This design was run with modified .lib files in place of the original ASAP7 PDK's. Gate delays, capacitances and power were changed (see the excerpt below), so these are not the results of the original ASAP7. The PDK's .lef, .gds and wire RC files are unchanged.

### config.mk
export PLATFORM = asap7
export DESIGN_NAME = pc_unit_ras
export DESIGN_NICKNAME = d
export VERILOG_FILES = /design/src/rtl/pc_unit_ras.sv
export SDC_FILE = /design/constraint.sdc
export NUM_CORES = 1
export LEC_CHECK = 0
export BC_NLDM_LIB_FILES = /design/modified/asap7sc7p5t_AO_RVT_FF_nldm_211120.lib /design/modified/asap7sc7p5t_INVBUF_RVT_FF_nldm_220122.lib /design/modified/asap7sc7p5t_OA_RVT_FF_nldm_211120.lib /design/modified/asap7sc7p5t_SIMPLE_RVT_FF_nldm_211120.lib /design/modified/asap7sc7p5t_SEQ_RVT_FF_nldm_220123.lib
export BUFFER_PORTS_ARGS = -buffer_cell BUFx4_ASAP7_75t_R
export CAP_MARGIN = 25
export CORE_MARGIN = 1.5
export CORE_UTILIZATION = 52
export CORNER = BC
export DETAILED_ROUTE_END_ITERATION = 8
export PLACE_DENSITY_LB_ADDON = 0.3
export SETUP_SLACK_MARGIN = 5.0
export SLEW_MARGIN = 20
export SYNTH_ARGS = -nofsm -noshare
export SYNTH_HDL_FRONTEND = slang
export SYNTH_SLANG_ARGS = --single-unit
### constraint.sdc
# times in ps, capacitances in fF
create_clock -name Clk -period 210 [get_ports Clk]
set_input_delay 31.5 -clock Clk [delete_from_list [all_inputs] [get_ports Clk]]
set_output_delay 31.5 -clock Clk [all_outputs]
set_load 2 [all_outputs]
### src/rtl/pc_unit_ras.sv
`default_nettype none
// ============================================================================
//  Module   : pc_unit_ras
//  Purpose  : IF-stage program counter with next-PC selection (exception,
//             branch, return, jump/call, sequential) and a circular
//             return-address stack for jal / jr $ra pairs.
//  Option   : define PC_ALIGN_CHECK_EN to force next-PC bits[1:0] to zero
//             and pulse MisalignedFault on each such forced update.
//  Revision : 1.0 - initial release
// ============================================================================
module pc_unit_ras #(
    parameter int               WIDTH        = 32,
    parameter logic [WIDTH-1:0] RESET_VECTOR = 32'h0000_0000,
    parameter logic [WIDTH-1:0] EXC_VECTOR   = 32'h0000_0180,
    parameter int               INC          = 4,
    parameter int               RAS_DEPTH    = 4
) (
    input  logic             Clk,
    input  logic             Reset,
    input  logic             PCWrite,
    input  logic             BranchTaken,
    input  logic [WIDTH-1:0] BranchTarget,
    input  logic             Jump,
    input  logic [WIDTH-1:0] JumpTarget,
    input  logic             Call,
    input  logic             Return,
    input  logic [WIDTH-1:0] ReturnTarget,
    input  logic             Exception,
    output logic [WIDTH-1:0] PCResult,
    output logic [WIDTH-1:0] PCPlus,
    output logic             RasEmpty,
    output logic             RasFull,
    output logic             RasOverflow,
    output logic             MisalignedFault
);

    localparam int               PTR_W = $clog2(RAS_DEPTH);
    localparam int               CNT_W = PTR_W + 1;
    localparam logic [WIDTH-1:0] INC_V = WIDTH'(INC);
    localparam logic [CNT_W-1:0] FULL_COUNT = CNT_W'(RAS_DEPTH);

    logic [WIDTH-1:0] ras_mem [RAS_DEPTH];
    logic [PTR_W-1:0] ras_ptr;     // next free slot; top of stack is ras_ptr-1
    logic [CNT_W-1:0] ras_count;
    logic [WIDTH-1:0] pc;
    logic             overflow;

    logic [WIDTH-1:0] next_raw;
    logic [WIDTH-1:0] next_pc;
    logic [WIDTH-1:0] push_val;
    logic [PTR_W-1:0] top_idx;
    logic             do_push;
    logic             do_pop;
    logic             misaligned;
    logic             update;

    assign PCResult    = pc;
    assign PCPlus      = pc + INC_V;
    assign RasEmpty    = (ras_count == '0);
    assign RasFull     = (ras_count == FULL_COUNT);
    assign RasOverflow = overflow;
    assign top_idx     = ras_ptr - PTR_W'(1);
    assign update      = Exception | PCWrite;

    // Priority select of the next PC; only the winning source may touch the RAS
    always_comb begin
        next_raw = PCPlus;
        do_push  = 1'b0;
        do_pop   = 1'b0;
        if (Exception) begin
            next_raw = EXC_VECTOR;
        end else if (BranchTaken) begin
            next_raw = BranchTarget;
        end else if (Return) begin
            if (!RasEmpty) begin
                next_raw = ras_mem[top_idx];
                do_pop   = 1'b1;
            end else begin
                next_raw = ReturnTarget;
            end
        end else if (Jump) begin
            next_raw = JumpTarget;
            do_push  = Call;
        end
    end

`ifdef PC_ALIGN_CHECK_EN
    logic fault;

    assign misaligned      = |next_raw[1:0];
    assign next_pc         = {next_raw[WIDTH-1:2], 2'b00};
    assign push_val        = {PCPlus[WIDTH-1:2], 2'b00};
    assign MisalignedFault = fault;

    // Fault pulses for the single cycle following a forced-alignment update
    always_ff @(posedge Clk or negedge Reset) begin
        if (!Reset) begin
            fault <= 1'b0;
        end else begin
            fault <= update & misaligned;
        end
    end
`else
    assign misaligned      = 1'b0;
    assign next_pc         = next_raw;
    assign push_val        = PCPlus;
    assign MisalignedFault = misaligned;
`endif

    // PC, stack pointer, occupancy and sticky overflow flag
    always_ff @(posedge Clk or negedge Reset) begin
        if (!Reset) begin
            pc        <= RESET_VECTOR;
            ras_ptr   <= '0;
            ras_count <= '0;
            overflow  <= 1'b0;
        end else if (Exception) begin
            pc        <= next_pc;
            ras_ptr   <= '0;
            ras_count <= '0;
        end else if (PCWrite) begin
            pc <= next_pc;
            if (do_push) begin
                ras_ptr <= ras_ptr + PTR_W'(1);
                if (RasFull) begin
                    overflow <= 1'b1;
                end else begin
                    ras_count <= ras_count + CNT_W'(1);
                end
            end else if (do_pop) begin
                ras_ptr   <= top_idx;
                ras_count <= ras_count - CNT_W'(1);
            end
        end
    end

    // Stack storage; entries are not cleared by reset, a push into a full
    // stack overwrites the oldest entry because the pointer wraps
    always_ff @(posedge Clk) begin
        if (Reset && PCWrite && !Exception && do_push) begin
            ras_mem[ras_ptr] <= push_val;
        end
    end

endmodule
`default_nettype wire

### asap7_excerpts/config.mk
# Some lines of asap7/config.mk
# The design's config.mk overrides what is set with ?=.
export DONT_USE_CELLS          = *x1p*_ASAP7* *xp*_ASAP7*
export DONT_USE_CELLS          += SDF* ICG*
export IO_PLACER_H             ?= M4
export IO_PLACER_V             ?= M5
export MIN_ROUTING_LAYER       ?= M2
export MIN_CLK_ROUTING_LAYER   ?= M4
export MAX_ROUTING_LAYER       ?= M7
### asap7_excerpts/tech.lef
# Some lines of asap7/lef/asap7_tech_1x_201209.lef
LAYER M2
  TYPE ROUTING ;
  DIRECTION HORIZONTAL ;
  WIDTH 0.018 ;
  PITCH 0.045 0.036 ;
END M2
LAYER M3
  TYPE ROUTING ;
  DIRECTION VERTICAL ;
  PITCH 0.036 ;
  WIDTH 0.018 ;
END M3
LAYER M4
  TYPE ROUTING ;
  DIRECTION HORIZONTAL ;
  PITCH 0.048 ;
  WIDTH 0.024 ;
END M4
LAYER M5
  TYPE ROUTING ;
  DIRECTION VERTICAL ;
  PITCH 0.048 ;
  WIDTH 0.024 ;
END M5
LAYER M6
  TYPE ROUTING ;
  DIRECTION HORIZONTAL ;
  PITCH 0.064 ;
  WIDTH 0.032 ;
END M6
LAYER M7
  TYPE ROUTING ;
  DIRECTION VERTICAL ;
  PITCH 0.064 ;
  WIDTH 0.032 ;
  TYPE ROUTING ;
  DIRECTION VERTICAL ;
END M7
# Some lines of asap7/lef/asap7sc7p5t_28_R_1x_220121a.lef
SITE asap7sc7p5t
  CLASS CORE ;
  SIZE 0.054 BY 0.270 ;
END asap7sc7p5t
### asap7_excerpts/setRC.tcl
# Some lines of asap7/setRC.tcl
# Resistance in kohm and capacitance in fF, per um of wire. Final timing uses extracted values instead.
set_layer_rc -layer M2 -resistance 4.62311E-02 -capacitance 1.84542E-01
set_layer_rc -layer M3 -resistance 3.63251E-02 -capacitance 1.53955E-01
set_layer_rc -layer M4 -resistance 2.03083E-02 -capacitance 1.89434E-01
set_layer_rc -layer M5 -resistance 1.93005E-02 -capacitance 1.71593E-01
set_layer_rc -layer M6 -resistance 1.18619E-02 -capacitance 1.76146E-01
set_layer_rc -layer M7 -resistance 1.25311E-02 -capacitance 1.47030E-01
set_wire_rc -signal -resistance 3.23151E-02 -capacitance 1.73323E-01
set_wire_rc -clock -resistance 5.13971E-02 -capacitance 1.44549E-01
### asap7_excerpts/modified/cells.lib
/* modified .lib: these are not the original PDK's values */
/* An excerpt, not the whole library; the values are the modified ones that the flow read. Cells:
   for some kinds of gate, the type with the most total area after synthesis of the first run. It
   also covers part of the worst setup path after layout of the first run. Delay tables are given
   for some arcs of that path, cut to the rows and columns near its slews and loads. Of an arc's
   conditions, only those that set its delay on the path are kept. The other tables are samples, cut
   to their first index points. Units and nominal conditions, the same in each file, are given once.
   Everything else is left out. */
/* /design/modified/asap7sc7p5t_AO_RVT_FF_nldm_211120.lib (modified) */
library (asap7sc7p5t_AO_RVT_FF_nldm_211120) {
  delay_model : table_lookup;
  capacitive_load_unit (1,ff);
  leakage_power_unit : "1pW";
  time_unit : "1ps";
  voltage_unit : "1V";
  nom_voltage : 0.77;
  lu_table_template (delay_template_7x7_x1) {
    variable_1 : input_net_transition;
    variable_2 : total_output_net_capacitance;
  }
  cell (AO221x1_ASAP7_75t_R) {
    area : 0.1458;
    leakage_power () {
      value : 62.1073;
    }
    pin (Y) {
      direction : output;
      function : "(A1 * A2) + (B1 * B2) + (C)";
      timing () {
        related_pin : "A1";
        timing_sense : positive_unate;
        timing_type : combinational;
        cell_rise (delay_template_7x7_x1) {
          index_1 ("5, 10");
          index_2 ("0.72, 1.44, 2.88");
          values ( \
            "16.1153, 18.1834, 21.7373", \
            "17.1988, 19.2697, 22.8341" \
          );
        }
      }
    }
    pin (A1) {
      direction : input;
      capacitance : 0.576838;
    }
    pin (A2) {
      direction : input;
      capacitance : 0.539233;
    }
    pin (B1) {
      direction : input;
      capacitance : 0.627479;
    }
    pin (B2) {
      direction : input;
      capacitance : 0.591345;
    }
    pin (C) {
      direction : input;
      capacitance : 0.587853;
    }
  }
}
/* /design/modified/asap7sc7p5t_INVBUF_RVT_FF_nldm_220122.lib (modified) */
library (asap7sc7p5t_INVBUF_RVT_FF_nldm_211120) {
  lu_table_template (delay_template_7x7_x1) {
    variable_1 : input_net_transition;
    variable_2 : total_output_net_capacitance;
  }
  cell (BUFx2_ASAP7_75t_R) {
    area : 0.0729;
    leakage_power () {
      value : 45.2289;
    }
    pin (Y) {
      direction : output;
      function : "A";
    }
    pin (A) {
      direction : input;
      capacitance : 0.605894;
    }
  }
  cell (BUFx4f_ASAP7_75t_R) {
    area : 0.11664;
    pin (Y) {
      direction : output;
      function : "A";
      timing () {
        related_pin : "A";
        timing_sense : positive_unate;
        timing_type : combinational;
        cell_fall (delay_template_7x7_x1) {
          index_1 ("10, 20, 40");
          index_2 ("2.88, 5.76");
          values ( \
            "12.7647, 14.6941", \
            "15.4579, 17.3487", \
            "19.4671, 21.4935" \
          );
        }
      }
    }
    pin (A) {
      direction : input;
      capacitance : 1.14445;
    }
  }
  cell (INVx1_ASAP7_75t_R) {
    area : 0.04374;
    leakage_power () {
      value : 21.2005;
    }
    pin (Y) {
      direction : output;
      function : "!A";
      timing () {
        related_pin : "A";
        timing_sense : negative_unate;
        timing_type : combinational;
        cell_rise (delay_template_7x7_x1) {
          index_1 ("5, 10, 20");
          index_2 ("0.72, 1.44, 2.88");
          values ( \
            "3.65512, 5.04493, 7.76641", \
            "4.69528, 6.22841, 8.93762", \
            "6.1673, 8.20377, 11.4128" \
          );
        }
      }
    }
    pin (A) {
      direction : input;
      capacitance : 0.615344;
    }
  }
}
/* /design/modified/asap7sc7p5t_OA_RVT_FF_nldm_211120.lib (modified) */
library (asap7sc7p5t_OA_RVT_FF_nldm_211120) {
  lu_table_template (delay_template_7x7_x1) {
    variable_1 : input_net_transition;
    variable_2 : total_output_net_capacitance;
  }
  power_lut_template (power_template_7x7_x1) {
    variable_1 : input_transition_time;
    variable_2 : total_output_net_capacitance;
  }
  cell (OA21x2_ASAP7_75t_R) {
    area : 0.10206;
    leakage_power () {
      value : 66.3001;
    }
    pin (Y) {
      direction : output;
      function : "(A1 * B) + (A2 * B)";
      timing () {
        related_pin : "A1";
        timing_sense : positive_unate;
        timing_type : combinational;
        cell_rise (delay_template_7x7_x1) {
          index_1 ("5, 10, 20");
          index_2 ("1.44, 2.88");
          values ( \
            "12.9397, 15.0333", \
            "14.1488, 16.2429", \
            "16.4669, 18.5395" \
          );
        }
      }
      internal_power () {
        related_pin : "B";
        when : "(!A1 * A2)";
        rise_power (power_template_7x7_x1) {
          index_1 ("5, 10");
          index_2 ("1.44, 2.88");
          values ( \
            "0.225522, 0.235959", \
            "0.219394, 0.229138" \
          );
        }
      }
    }
    pin (A1) {
      direction : input;
      capacitance : 0.469951;
    }
    pin (A2) {
      direction : input;
      capacitance : 0.492852;
    }
    pin (B) {
      direction : input;
      capacitance : 0.483604;
    }
  }
}
/* /design/modified/asap7sc7p5t_SIMPLE_RVT_FF_nldm_211120.lib (modified) */
library (asap7sc7p5t_SIMPLE_RVT_FF_nldm_250407) {
  lu_table_template (delay_template_7x7) {
    variable_1 : input_net_transition;
    variable_2 : total_output_net_capacitance;
  }
  power_lut_template (power_template_7x7) {
    variable_1 : input_transition_time;
    variable_2 : total_output_net_capacitance;
  }
  cell (AND2x2_ASAP7_75t_R) {
    area : 0.08748;
    cell_leakage_power : 51.1781;
    leakage_power () {
      value : 51.1781;
    }
    pin (Y) {
      direction : output;
      function : "(A * B)";
      timing () {
        related_pin : "A";
        timing_sense : positive_unate;
        timing_type : combinational;
        cell_rise (delay_template_7x7) {
          index_1 ("5, 10, 20");
          index_2 ("1.44, 2.88");
          values ( \
            "8.50268, 9.9586", \
            "9.07021, 10.5247", \
            "10.0831, 11.5453" \
          );
        }
      }
    }
    pin (A) {
      direction : input;
      capacitance : 0.559872;
    }
    pin (B) {
      direction : input;
      capacitance : 0.571241;
    }
  }
  cell (FAx1_ASAP7_75t_R) {
    area : 0.20412;
    cell_leakage_power : 63.9892;
    leakage_power () {
      value : 63.9892;
    }
    pin (CON) {
      direction : output;
      function : "(!A * !B) + (!A * !CI) + (!B * !CI)";
      timing () {
        related_pin : "A";
        timing_sense : negative_unate;
        timing_type : combinational;
        cell_rise (delay_template_7x7) {
          index_1 ("5, 10, 20");
          index_2 ("0.72, 1.44, 2.88");
          values ( \
            "6.88259, 8.73474, 12.3983", \
            "7.5462, 9.40457, 13.079", \
            "8.76012, 10.6184, 14.3021" \
          );
        }
      }
    }
    pin (SN) {
      direction : output;
      function : "(A * B * !CI) + (A * !B * CI) + (!A * B * CI) + (!A * !B * !CI)";
    }
    pin (A) {
      direction : input;
      capacitance : 1.61419;
    }
    pin (B) {
      direction : input;
      capacitance : 1.77116;
    }
    pin (CI) {
      direction : input;
      capacitance : 1.30452;
    }
  }
  cell (NAND2x1_ASAP7_75t_R) {
    area : 0.08748;
    cell_leakage_power : 54.0369;
    leakage_power () {
      value : 54.0369;
    }
    pin (Y) {
      direction : output;
      function : "(!A) + (!B)";
      timing () {
        related_pin : "A";
        timing_sense : negative_unate;
        timing_type : combinational;
        cell_rise (delay_template_7x7) {
          index_1 ("5, 10");
          index_2 ("0.72, 1.44, 2.88");
          values ( \
            "4.96316, 6.24461, 8.73555", \
            "6.01215, 7.30125, 9.80915" \
          );
        }
      }
      internal_power () {
        related_pin : "B";
        rise_power (power_template_7x7) {
          index_1 ("5, 10, 20");
          index_2 ("0.72, 1.44");
          values ( \
            "0.3082, 0.336963", \
            "0.281097, 0.306051", \
            "0.271515, 0.286444" \
          );
        }
      }
    }
    pin (A) {
      direction : input;
      capacitance : 0.917133;
    }
    pin (B) {
      direction : input;
      capacitance : 0.918467;
    }
  }
  cell (NOR2x1_ASAP7_75t_R) {
    area : 0.08748;
    cell_leakage_power : 31.6523;
    leakage_power () {
      value : 31.6523;
    }
    pin (Y) {
      direction : output;
      function : "(!A * !B)";
      timing () {
        related_pin : "A";
        timing_sense : negative_unate;
        timing_type : combinational;
        cell_rise (delay_template_7x7) {
          index_1 ("5, 10, 20");
          index_2 ("0.72, 1.44");
          values ( \
            "4.53052, 5.7919", \
            "5.3443, 6.64594", \
            "6.39271, 7.94462" \
          );
        }
      }
    }
    pin (A) {
      direction : input;
      capacitance : 0.958707;
    }
    pin (B) {
      direction : input;
      capacitance : 0.971687;
    }
  }
  cell (OR3x1_ASAP7_75t_R) {
    area : 0.08748;
    cell_leakage_power : 39.3156;
    leakage_power () {
      value : 39.3156;
    }
    pin (Y) {
      direction : output;
      function : "(A) + (B) + (C)";
    }
    pin (A) {
      direction : input;
      capacitance : 0.503345;
    }
    pin (B) {
      direction : input;
      capacitance : 0.472154;
    }
    pin (C) {
      direction : input;
      capacitance : 0.497626;
    }
  }
  cell (OR3x2_ASAP7_75t_R) {
    area : 0.10206;
    pin (Y) {
      direction : output;
      function : "(A) + (B) + (C)";
      timing () {
        related_pin : "A";
        timing_sense : positive_unate;
        timing_type : combinational;
        cell_fall (delay_template_7x7) {
          index_1 ("5, 10, 20");
          index_2 ("2.88, 5.76, 11.52");
          values ( \
            "18.2168, 21.5734, 27.2054", \
            "19.0761, 22.4339, 28.0657", \
            "21.0956, 24.448, 30.0738" \
          );
        }
      }
    }
    pin (A) {
      direction : input;
      capacitance : 0.50402;
    }
    pin (B) {
      direction : input;
      capacitance : 0.472113;
    }
    pin (C) {
      direction : input;
      capacitance : 0.495424;
    }
  }
  cell (OR5x1_ASAP7_75t_R) {
    area : 0.11664;
    pin (Y) {
      direction : output;
      function : "(A) + (B) + (C) + (D) + (E)";
      timing () {
        related_pin : "D";
        timing_sense : positive_unate;
        timing_type : combinational;
        cell_fall (delay_template_7x7) {
          index_1 ("10, 20");
          index_2 ("1.44, 2.88");
          values ( \
            "24.939, 28.5911", \
            "26.1128, 29.7628" \
          );
        }
      }
    }
    pin (A) {
      direction : input;
      capacitance : 0.436852;
    }
    pin (B) {
      direction : input;
      capacitance : 0.402308;
    }
    pin (C) {
      direction : input;
      capacitance : 0.400765;
    }
    pin (D) {
      direction : input;
      capacitance : 0.401078;
    }
    pin (E) {
      direction : input;
      capacitance : 0.43247;
    }
  }
  cell (TIEHIx1_ASAP7_75t_R) {
    area : 0.04374;
    cell_leakage_power : 0.44972;
    leakage_power () {
      value : 0.44972;
    }
    pin (H) {
      direction : output;
      function : "1";
    }
  }
  cell (XNOR2x1_ASAP7_75t_R) {
    area : 0.17496;
    pin (Y) {
      direction : output;
      function : "(A * B) + (!A * !B)";
      timing () {
        related_pin : "B";
        timing_sense : positive_unate;
        timing_type : combinational;
        when : "A";
        cell_fall (delay_template_7x7) {
          index_1 ("10, 20");
          index_2 ("1.44, 2.88, 5.76");
          values ( \
            "12.4822, 14.918, 19.4992", \
            "14.7664, 17.2034, 21.8005" \
          );
        }
      }
    }
    pin (A) {
      direction : input;
      capacitance : 1.58035;
    }
    pin (B) {
      direction : input;
      capacitance : 1.59729;
    }
  }
  cell (XNOR2x2_ASAP7_75t_R) {
    area : 0.16038;
    cell_leakage_power : 64.8333;
    leakage_power () {
      value : 64.8333;
    }
    pin (Y) {
      direction : output;
      function : "(A * B) + (!A * !B)";
    }
    pin (A) {
      direction : input;
      capacitance : 1.01731;
    }
    pin (B) {
      direction : input;
      capacitance : 0.95348;
    }
  }
}
/* /design/modified/asap7sc7p5t_SEQ_RVT_FF_nldm_220123.lib (modified) */
library (asap7sc7p5t_SEQ_RVT_FF_nldm_220123) {
  lu_table_template (delay_template_7x7) {
    variable_1 : input_net_transition;
    variable_2 : total_output_net_capacitance;
  }
  power_lut_template (passive_power_template_7x1) {
    variable_1 : input_transition_time;
  }
  cell (DFFASRHQNx1_ASAP7_75t_R) {
    area : 0.37908;
    pin (QN) {
      direction : output;
      function : "IQN";
      timing () {
        related_pin : "CLK";
        timing_sense : non_unate;
        timing_type : rising_edge;
        cell_fall (delay_template_7x7) {
          index_1 ("10, 20, 40");
          index_2 ("1.44, 2.88");
          values ( \
            "26.0263, 29.9426", \
            "27.7598, 31.6814", \
            "30.3308, 34.2468" \
          );
        }
      }
    }
    pin (CLK) {
      direction : input;
      capacitance : 0.477994;
    }
    pin (D) {
      direction : input;
      capacitance : 0.592258;
    }
    pin (RESETN) {
      direction : input;
      capacitance : 0.762764;
    }
    pin (SETN) {
      direction : input;
      capacitance : 1.10624;
    }
    ff (IQN,IQNN) {
      clear : "!SETN";
      clocked_on : "CLK";
      next_state : "!D";
      preset : "!RESETN";
    }
  }
  cell (DFFHQNx1_ASAP7_75t_R) {
    area : 0.2916;
    leakage_power () {
      value : 67.8141;
    }
    pin (QN) {
      direction : output;
      function : "IQN";
    }
    pin (CLK) {
      direction : input;
      capacitance : 0.495909;
      internal_power () {
        when : "(!D * !QN)";
        fall_power (passive_power_template_7x1) {
          index_1 ("5, 10, 20");
          values ( \
            "0.620447, 0.615439, 0.610982" \
          );
        }
      }
    }
    pin (D) {
      direction : input;
      capacitance : 0.590282;
    }
    ff (IQN,IQNN) {
      clocked_on : "CLK";
      next_state : "!D";
    }
  }
}
(results with the modified .lib)
Cells and area after synthesis of the first run, for the excerpt's cell types:

Instances and area
* DFFHQNx1: count 128, area 37.325 um^2
* OA21x2: count 201, area 20.514 um^2
* NAND2x1: count 199, area 17.409 um^2
* DFFASRHQNx1: count 38, area 14.405 um^2
* AO221x1: count 39, area 5.686 um^2
* BUFx2: count 74, area 5.395 um^2
* INVx1: count 113, area 4.943 um^2
* OR3x1: count 49, area 4.287 um^2
* XNOR2x2: count 16, area 2.566 um^2
* AND2x2: count 22, area 1.925 um^2
* NOR2x1: count 12, area 1.050 um^2
* OR5x1: count 9, area 1.050 um^2
* FAx1: count 1, area 0.204 um^2
* XNOR2x1: count 1, area 0.175 um^2
* TIEHIx1: count 1, area 0.044 um^2
* types not in the excerpt (22): count 221, area 24.101 um^2
* all cells: count 1124, area 141.076 um^2

Cell delays on the worst setup path of the routed design of the first run:

Extracted parasitics: loads include the wires, and delays are computed at the effective capacitance, not at the whole load.

* path type: register to output
* clock arrival at the launching flip-flop: 54.6 ps

Arc by arc
* DFFASRHQNx1: pins CLK -> QN, edges rise -> fall, input wire delay 0.0 ps, input transition 13.0 ps, output load 1.96 fF, arc delay 27.9 ps
* OR5x1: pins D -> Y, edges fall -> fall, input wire delay 0.1 ps, input transition 14.0 ps, output load 2.83 fF, arc delay 28.9 ps
* BUFx6f: pins A -> Y, edges fall -> fall, input wire delay 0.1 ps, input transition 16.2 ps, output load 5.93 fF, arc delay 14.5 ps
* OR3x2: pins A -> Y, edges fall -> fall, input wire delay 1.2 ps, input transition 8.8 ps, output load 3.80 fF, arc delay 19.6 ps
* OR4x1: pins B -> Y, edges fall -> fall, input wire delay 0.9 ps, input transition 12.6 ps, output load 2.32 fF, arc delay 21.9 ps
* XNOR2x1: pins B -> Y, edges fall -> fall, input wire delay 0.1 ps, input transition 13.2 ps, output load 4.04 fF, arc delay 17.3 ps
* BUFx4f: pins A -> Y, edges fall -> fall, input wire delay 0.6 ps, input transition 18.4 ps, output load 2.71 fF, arc delay 14.8 ps

* arrival time: 203.1 ps
* required time: 178.5 ps
* path slack: -24.6 ps

(results with the modified .lib)
==> run summary, run 1 <==
status: complete, but fails checks
failing checks: negative setup slack
first-pass GRT wire length: 6040 µm
syn avg cell area: 0.126 µm²
root buf cell: BUFx4
vias in the first global route: 10,279
H-tree levels: 4
FF+latch count, synth: 166
Die Y: 19.5 µm
global route overflow: 0
Finish-stage setup viols: 25
total number of yosys warnings: 1
Layout Area Growth over Synthesis: 23.4%
fmax: 4260 MHz
DP Cell Count: 1,392
commonest cells after routing, fill and taps aside: 201 x OA21x2, 199 x NAND2x1, 150 x BUFx4, 128 x DFFHQNx1, 112 x INVx1
Peak VDD IR: 0.00817 V
Boundary Pins: 172
mapped cell area: 141 µm²
Avg WL per Cell: 2.75 µm
Clock Pin Slew Worst Setup and Hold Paths: 13 ps
Ant. Diodes: 0
min cycle time layout: 235 ps
Initial Util: 53.0%
CP required: 179 ps
Post-Synthesis Cells: 1,124
Core Area: 266 µm²
TritonCTS clock tree: built
DIE AREA: 379 µm²
clk sinks: 166
Num CTS Buffers: 17
PD cells: 16,600 nW/µm²
RSZ-0062 raised after global routing: true
drt via density: 8.02
GRT Util Overall: 12.6%
final cell count without fillers: 1,485
DRT Wirelength: 4090 µm
Lkg Pwr: 69.0 nW
Cell Rows: 60
maximum clock insertion buffer count: 2
total negative slack: -333 ps
worst-margin pin slew: 138 ps
DRC: 0
pin count of the biggest net entering global routing: 87
Final period util: 112%
worst-path fanout max: 7
I/O Buffers: 170
insertion delay to the later sink of the worst-skew pair: 58 ps
final hold slack: 3.27 ps
Final Max Slew Viols: 0
Nets: 1,457
First-pass DRT Iterations: 4
Worst Setup Start Kind: flip-flop
max-cap viol count: 0
worst hold path class: primary input to flip-flop
via count: 11,916
# fillers: 1,376
Arr. time, crit path: 203 ps
commonest non-fill, non-tap cell in the layout: OA21x2
sequential share of the synthesized area: 36.7%
synth unique cells: 37
final hold violations: 0
skew final: 6.43 ps
Die Span X: 19.5 µm
Slew HR: 56.8%
Iter 0 DRT Violations: 395
Routed Antenna Nets: 0
Critical Path End Type: output port
Setup WS post-layout: -24.6 ps
DP Wirelength: 2740 µm
Placer Congestion: 0.614
share of layout cells above drive strength 1: 46.4%
Crit Path Class: flip-flop to output port
## area by class of cell
class | count | area, µm² | share of cell area [%]
Multi-Input combinational cell | 751 | 78.0 | 44.8
Sequential cell | 166 | 51.7 | 29.7
Timing Repair Buffer | 263 | 27.0 | 15.5
Inverter | 114 | 5.02 | 2.88
Clock inverter | 15 | 3.66 | 2.10
Tap cell | 120 | 3.50 | 2.01
Clock buffer | 17 | 3.37 | 1.93
Tie cell | 39 | 1.71 | 0.980
## worst max-delay path: stages, from the launching register on
cell	delay, ps
DFFASRHQNx1	28
OR5x1	29
BUFx6f	15
OR3x2	20
OR4x1	22
XNOR2x1	17
BUFx4f	15
## cells in the mapped netlist
library cell  number  area, µm²
OA21x2           201       20.5
NAND2x1          199       17.4
DFFHQNx1         128       37.3
INVx1            113       4.94
BUFx2             74       5.39
OA211x2           74       8.63
OR3x1             49       4.29
AO21x1            39       3.41
AO221x1           39       5.69
DFFASRHQNx1       38       14.4
AND2x2            22       1.92
OR4x1             20       2.04
BUFx3             17       1.49
AND3x1            16       1.40
XNOR2x2           16       2.57
NOR2x1            12       1.05
OAI21x1           11       1.28
OR5x1              9       1.05
AO22x1             8       1.05
OR2x2              7      0.612
AND4x1             5      0.510
OA31x2             4      0.875
AO32x1             3      0.350
NOR3x1             3      0.481
AOI21x1            2      0.233
NAND3x1            2      0.321
OAI22x1            2      0.292
XOR2x2             2      0.321
AO31x2             1      0.233
AOI211x1           1      0.175
AOI22x1            1      0.146
BUFx6f             1      0.146
FAx1               1      0.204
INVx2              1     0.0583
TIEHIx1            1     0.0437
TIELOx1            1     0.0437
XNOR2x1            1      0.175
## cell families (layout without fill, tap and decap cells)
family	count (synthesis)	count (layout)	share of synthesized area, %
flops	166	166	36.7
fa+ha+maj	1	1	0.145
buf+inv	206	409	8.53
simple gates	344	345	22.0
other cells	2	39	0.0620
compound gates	386	386	30.4
xor+xnor	19	19	2.17
## metal layers
layer  wire length (µm)  GRT usage, %  vias up
M1                    -             -     4298
M2                 1380          30.1     6322
M3                 1810          22.9     1141
M4                  724          5.35      153
M5                  175          3.63        2
M6                    0             0        0
M7                    0             0        -
## final timing paths
check / from / endpoint / slack (ps) / depth (start not counted)
max: PCResult[5] / PCPlus[31] / -25 / 6
min: BranchTarget[21] / PCResult[21] / 3 / 4
max reg2reg: PCResult[5] / PCResult[9] / 20 / 9
min reg2reg: RasOverflow / RasOverflow / 26 / 1
max in group asynchronous: Reset / ras_ptr[1] / 177 / 2
min in group asynchronous: Reset / PCResult[20] / 8 / 2
## sequential cells by signal, summed over array words and instances, names as in the netlist
name and flops:
RasOverflow 1, ras_count 3, ras_mem 128, ras_ptr 2
PCResult 32
## metrics by stage
| stage | utilization, % | setup slack [ps] | total power, mW | area [µm²] |
|---|---|---|---|---|
| after floorplan | - | 40.3 | 1.41 | 143 |
| after global placement | 60.1 | 21.5 | 1.62 | 160 |
| after detailed placement | 60.1 | 19.7 | 1.63 | 160 |
| after CTS | 64.8 | -24.7 | 2.88 | 172 |
| after global routing | 65.4 | -31.1 | 2.95 | 174 |
| final | 65.4 | -24.6 | 2.89 | 174 |
## timing repair
item | CTS | global route
gates cloned | 1 | 0
hold buffers | 4 | 1
endpoints found under the setup margin | 25 | 26
endpoints found under the hold margin | 5 | 1
gates resized for setup | 51 | 6
setup buffers | 40 | 15
pin swaps | 32 | 25
## where the power goes
part / total [mW] / switching [mW] / internal, mW / leakage [nW]
Sequential: 1.05 / 0.0437 / 1.00 / 9.08
Combinational: 0.607 / 0.254 / 0.352 / 56.9
Clock: 1.23 / 0.613 / 0.619 / 3.07
Total: 2.89 / 0.911 / 1.98 / 69.0
(Power assumes the default switching activity.)
==> inputs of run 2 (changes only) <==
--- a/config.mk
+++ b/config.mk
@@ -11,6 +11,7 @@
 export CORE_MARGIN = 1.5
 export CORE_UTILIZATION = 52
 export CORNER = BC
+export CTS_BUF_LIST = BUFx4_ASAP7_75t_R
 export DETAILED_ROUTE_END_ITERATION = 8
 export PLACE_DENSITY_LB_ADDON = 0.3
 export SETUP_SLACK_MARGIN = 5.0
(results with the modified .lib)
==> run summary, run 2 (synthesis gave the netlist of run 1 again) <==
pin count of the biggest net entering global routing: 87 (unchanged)
post-route design area: 173 µm² (was 174 µm²)
wl on M2: 1380 µm (about the same)
DRT Wirelength: 4050 µm (was 4090 µm)
worst-path fanout max: 5 (was 7)
Iter 0 DRT Violations: 390 (was 395)
DP Wirelength: 2740 µm (unchanged)
Routed Antenna Nets: 0 (unchanged)
Core Area: 266 µm² (unchanged)
Finish-stage setup viols: 28 (was 25)
worst-margin pin slew: 189 ps (was 138 ps)
max-cap viol count: 0 (unchanged)
flop2flop setup slack: -9 ps (was 20 ps)
Crit Path Class: flip-flop to output port (unchanged)
Clock Pin Slew Worst Setup and Hold Paths: 24 ps (was 13 ps)
DRC: 0 (unchanged)
insertion delay to the later sink of the worst-skew pair: 53 ps (was 58 ps)
vias in the first global route: 10,267 (was 10,279)
total power: 2.55 mW (was 2.89 mW)
Final period util: 111% (was 112%)
RSZ-0062 raised after global routing: true (unchanged)
min cycle time layout: 234 ps (was 235 ps)
total negative slack: -293 ps (was -333 ps)
final cell count without fillers: 1,484 (was 1,485)
Die Y: 19.5 µm (unchanged)
commonest cells after routing, fill and taps aside: 201 x OA21x2, 199 x NAND2x1, 164 x BUFx4, 128 x DFFHQNx1, 112 x INVx1 (was 201 x OA21x2, 199 x NAND2x1, 150 x BUFx4, 128 x DFFHQNx1, 112 x INVx1)
CP required: 179 ps (about the same)
share of layout cells above drive strength 1: 46.5% (was 46.4%)
Initial Util: 53.0% (unchanged)
Num CTS Buffers: 17 (unchanged)
hold path depth: 3 (was 4)
Setup WS post-layout: -24.1 ps (was -24.6 ps)
DR WL M3: 1790 µm (was 1810 µm)
Worst Setup Start Kind: flip-flop (unchanged)
Nets: 1,456 (was 1,457)
via count: 11,876 (was 11,916)
pre-CTS setup slack: 19.7 ps (unchanged)
DIE AREA: 379 µm² (unchanged)
Cell Rows: 60 (unchanged)
root buf cell: BUFx4 (unchanged)
Slew HR: 40.8% (was 56.8%)
dpl cell area: 160 µm² (unchanged)
commonest non-fill, non-tap cell in the layout: OA21x2 (unchanged)
DP Cell Count: 1,392 (unchanged)
Placer Congestion: 0.614 (unchanged)
maximum clock insertion buffer count: 2 (unchanged)
max reg flops: 128 (unchanged)
Arr. time, crit path: 203 ps (about the same)
r2r endpoint: PCResult[29] (was PCResult[9])
worst hold endpoint: PCResult[8] (was PCResult[21])
first-pass GRT wire length: 5960 µm (was 6040 µm)
H-tree levels: 4 (unchanged)
Layout Area Growth over Synthesis: 22.3% (was 23.4%)
fmax: 4270 MHz (was 4260 MHz)
Most flops, register: ras_mem (unchanged)
PD cells: 14,800 nW/µm² (was 16,600 nW/µm²)
failing checks: negative setup slack (unchanged)
drt via density: 8.00 (was 8.02)
worst hold path startpoint: BranchTarget[8] (was BranchTarget[21])
Ant. Diodes: 0 (unchanged)
GRT Util Overall: 12.4% (was 12.6%)
Boundary Pins: 172 (unchanged)
M4 wire len: 709 µm (was 724 µm)
Final Max Slew Viols: 0 (unchanged)
status: complete, but fails checks (unchanged)
worst hold path class: primary input to flip-flop (unchanged)
Post-Route Utilization: 64.9% (was 65.4%)
TritonCTS clock tree: built (unchanged)
reg2reg path depth: 5 (was 9)
Avg WL per Cell: 2.73 µm (was 2.75 µm)
skew final: 5.10 ps (was 6.43 ps)
Peak VDD IR: 0.00655 V (was 0.00817 V)
Critical Path End Type: output port (unchanged)
I/O Buffers: 170 (unchanged)
final hold violations: 0 (unchanged)
global route overflow: 0 (unchanged)
final hold slack: 3.39 ps (was 3.27 ps)
RR Startpoint: ras_ptr[1] (was PCResult[5])
First-pass DRT Iterations: 4 (unchanged)
Lkg Pwr: 68.2 nW (was 69.0 nW)
Die Span X: 19.5 µm (unchanged)
clk sinks: 166 (unchanged)
-- run 2: critical path, stage by stage (launching register included) --
cell and delay (ps):
DFFASRHQNx1 28, OR5x1 28, BUFx3 15, OR3x2 20, OR4x1 22, XNOR2x1 17
BUFx4f 15
-- run 2: power by group --
group	total [mW]	internal [mW]	leakage (nW)	switching [mW]
Sequential	1.04	0.997	9.08	0.0440
Clock	0.904	0.324	2.07	0.580
Combinational	0.606	0.353	57.1	0.253
-- run 2: how the worst max path moves through the flow --
stage / startpoint / to / slack (ps) / depth (start not counted)
global placement: PCResult[4] / PCPlus[31] / 22 / 6
global route: PCResult[4] / PCPlus[31] / -30 / 6
detailed placement: PCResult[4] / PCPlus[31] / 20 / 6
CTS: PCResult[7] / PCPlus[31] / -23 / 6
floorplan: PCResult[3] / PCPlus[31] / 40 / 6
finish: PCResult[10] / PCPlus[31] / -24 / 6
-- run 2: repair_timing --
action                                  CTS  global route
hold buffers                              2             0
endpoints found under the setup margin   24            26
gates resized for setup                  53            12
cloned                                    1             0
hold endpoints to repair                  3             0
pin swaps                                35            31
setup buffers                            40            17
-- run 2: area by class of cell --
class                      instances  area (µm²)
tap                              120        3.50
clock inverter                    15        3.66
multi-input combinational        751        78.1
inverter                         114        5.02
timing repair buffer             262        27.1
tie                               39        1.71
fill                            1402        93.4
clock buffer                      17        1.74
sequential                       166        51.7
-- run 2: routing by layer --
layer	part of all wire [%]	vias to the layer above	global-route usage [%]
M7	0	-	0.0148
M6	0.22	0	0
M5	4.1	6	3.49
M4	18	157	5.17
M3	44	1123	22.7
M2	34	6294	29.7
M1	-	4296	-
==> inputs of run 3 (changes only) <==
--- a/config.mk
+++ b/config.mk
@@ -13,7 +13,7 @@
 export CORNER = BC
 export CTS_BUF_LIST = BUFx4_ASAP7_75t_R
 export DETAILED_ROUTE_END_ITERATION = 8
-export PLACE_DENSITY_LB_ADDON = 0.3
+export PLACE_DENSITY = 0.73
 export SETUP_SLACK_MARGIN = 5.0
 export SLEW_MARGIN = 20
 export SYNTH_ARGS = -nofsm -noshare
(results with the modified .lib)
==> run summary, run 3 (synthesis gave the netlist of run 1 again) <==
status: complete, but fails checks (unchanged)
failing checks: negative setup slack (unchanged)
Clock Pin Slew Worst Setup and Hold Paths: 21 ps (was 24 ps)
critical path's most frequent cell: BUFx6f
CP required: 179 ps (about the same)
skew final: 4.97 ps (was 5.10 ps)
Avg WL per Cell: 2.73 µm (about the same)
final hold violations: 0 (unchanged)
worst-margin pin slew: 94.7 ps (was 189 ps)
max-cap viol count: 0 (unchanged)
DRT Wirelength: 4030 µm (was 4050 µm)
Routed Antenna Nets: 0 (unchanged)
dpl cell area: 160 µm² (about the same)
GRT Util Overall: 12.4% (about the same)
maximum clock insertion buffer count: 2 (unchanged)
RSZ-0062 raised after global routing: true (unchanged)
Critical Path End Type: output port (unchanged)
footprint of the multi-input gates: 78.1 µm² (about the same)
worst-path fanout max: 6 (was 5)
M4 wire len: 682 µm (was 709 µm)
min cycle time layout: 227 ps (was 234 ps)
DRC: 0 (unchanged)
Num CTS Buffers: 17 (unchanged)
First-pass DRT Iterations: 4 (unchanged)
Sw Pwr: 0.853 mW (was 0.877 mW)
switching share of power: 33.9% (was 34.4%)
I/O Buffers: 170 (unchanged)
commonest non-fill, non-tap cell in the layout: OA21x2 (unchanged)
first-pass GRT wire length: 5940 µm (was 5960 µm)
Setup WS post-layout: -17.4 ps (was -24.1 ps)
clk sinks: 166 (unchanged)
Placer Congestion: 0.647 (was 0.614)
insertion delay to the later sink of the worst-skew pair: 52 ps (was 53 ps)
DR WL M3: 1720 µm (was 1790 µm)
fmax: 4400 MHz (was 4270 MHz)
via count: 11,860 (was 11,876)
CP delay by family, top: simple AND/OR/NAND/NOR gates (unchanged)
Arr. time, crit path: 196 ps (was 203 ps)
Cell Rows: 60 (unchanged)
PD cells: 14,600 nW/µm² (was 14,800 nW/µm²)
Slew HR: 70.4% (was 40.8%)
global route overflow: 0 (unchanged)
commonest cells after routing, fill and taps aside: 201 x OA21x2, 199 x NAND2x1, 163 x BUFx4, 128 x DFFHQNx1, 112 x INVx1 (was 201 x OA21x2, 199 x NAND2x1, 164 x BUFx4, 128 x DFFHQNx1, 112 x INVx1)
cell-internal power: 1.67 mW (about the same)
Initial Util: 53.0% (unchanged)
Layout Area Growth over Synthesis: 22.2% (was 22.3%)
root buf cell: BUFx4 (unchanged)
final cell count without fillers: 1,474 (was 1,484)
Ant. Diodes: 0 (unchanged)
Worst Setup Start Kind: flip-flop (unchanged)
share of layout cells above drive strength 1: 46.1% (was 46.5%)
TritonCTS clock tree: built (unchanged)
Peak VDD IR: 0.00653 V (was 0.00655 V)
DP Wirelength: 2770 µm (was 2740 µm)
Die Y: 19.5 µm (unchanged)
wl on M2: 1480 µm (was 1380 µm)
Lkg Pwr: 67.9 nW (was 68.2 nW)
DP Cell Count: 1,391 (was 1,392)
max reg flops: 128 (unchanged)
pin count of the biggest net entering global routing: 78 (was 87)
Nets: 1,446 (was 1,456)
Core Area: 266 µm² (unchanged)
clock network power share: 34.5% (was 35.4%)
crit-path cells: OR5x1 -> OR4x2 -> BUFx6f -> OAI21x1 -> OA21x2 -> BUFx6f (was OR5x1 -> BUFx3 -> OR3x2 -> OR4x1 -> XNOR2x1 -> BUFx4f)
Die Span X: 19.5 µm (unchanged)
worst path buffer plus inverter count: 2 (unchanged)
Crit Path Class: flip-flop to output port (unchanged)
Boundary Pins: 172 (unchanged)
Most flops, register: ras_mem (unchanged)
Final Max Slew Viols: 0 (unchanged)
H-tree levels: 4 (unchanged)
Iter 0 DRT Violations: 364 (was 390)
CP peak stage delay: 31 ps (was 28 ps)
Finish-stage setup viols: 22 (was 28)
Flop pwr share: 41.3% (was 40.8%)
worst hold path class: primary input to flip-flop (unchanged)
drt via density: 8.05 (was 8.00)
register area: 51.7 µm² (unchanged)
post-route design area: 172 µm² (was 173 µm²)
# fillers: 1,405 (was 1,402)
DIE AREA: 379 µm² (unchanged)
Critical Path Slowest Stage Cell: OR4x2 (was OR5x1)
Final period util: 108% (was 111%)
vias in the first global route: 10,113 (was 10,267)
combinational power share: 24.1% (was 23.8%)
run 3: changes by cell type in the layout (fill, tap and decap cells not counted), sizes merged:
cell / previous run / this run
INV: 122 / 119
OR4: 21 / 20
CKINVDC: 7 / 10
BUF: 279 / 270
run 3: path summary, 6_finish.rpt:
check,from,end,slack [ps],depth (start not counted)
max reg2reg,ras_ptr[1],PCResult[21],11,5
min reg2reg,RasOverflow,RasOverflow,24,1
max in group asynchronous,Reset,PCResult[6],175,2
max,PCResult[6],PCPlus[18],-17,6
min,BranchTarget[8],PCResult[8],5,3
min in group asynchronous,Reset,PCResult[23],5,2
run 3: area by class of cell:
class	instances	area share, %
tie cells	39	0.990
repair buffers	253	15.4
well taps	120	2.03
clock inverters	15	2.30
multi-input cells	750	45.3
inverters	114	2.91
clock buffers	17	1.01
flip-flops and latches	166	30.0
run 3: tightest hold or removal path, cell delays in order:
cell,delay (ps)
BUFx4,14
OR3x1,13
AND3x1,6
run 3: layer usage:
layer / GRT usage, % / vias up / share of wire (%)
M7: 0 / - / 0
M4: 4.94 / 150 / 17
M5: 3.04 / 12 / 3.5
M2: 31.2 / 6310 / 37
M6: 0 / 0 / 0.12
M3: 21.8 / 1116 / 43
M1: - / 4272 / -
run 3: what timing repair did:
item,CTS,global route
pin swaps,21,18
resized for setup,58,6
endpoints found under the hold margin,2,0
setup buffers,30,19
hold buffers,2,0
endpoints found under the setup margin,25,26
run 3: power by group through the flow:
stage                     Sequential (mW)  Combinational (mW)  Clock, mW
after floorplan                      1.08               0.333          0
after global placement               1.08               0.543          0
after detailed placement             1.08               0.544          0
after CTS                            1.04               0.593      0.869
after global routing                 1.04               0.627      0.905
final                                1.04               0.607      0.870
run 3: through the flow:
step / util [%] / hold WS, ps / total power, mW / setup slack (ps) / TNS [ps]
finish: 64.8 / 4.72 / 2.52 / -17.4 / -213
global route: 64.8 / 2.82 / 2.58 / -21.8 / -327
CTS: 64.1 / 2.92 / 2.50 / -17.6 / -211
detailed placement: 60.2 / 24.0 / 1.63 / 23.4 / 0
global placement: 60.2 / 24.2 / 1.63 / 24.4 / 0
floorplan: - / 21.0 / 1.41 / 40.3 / 0
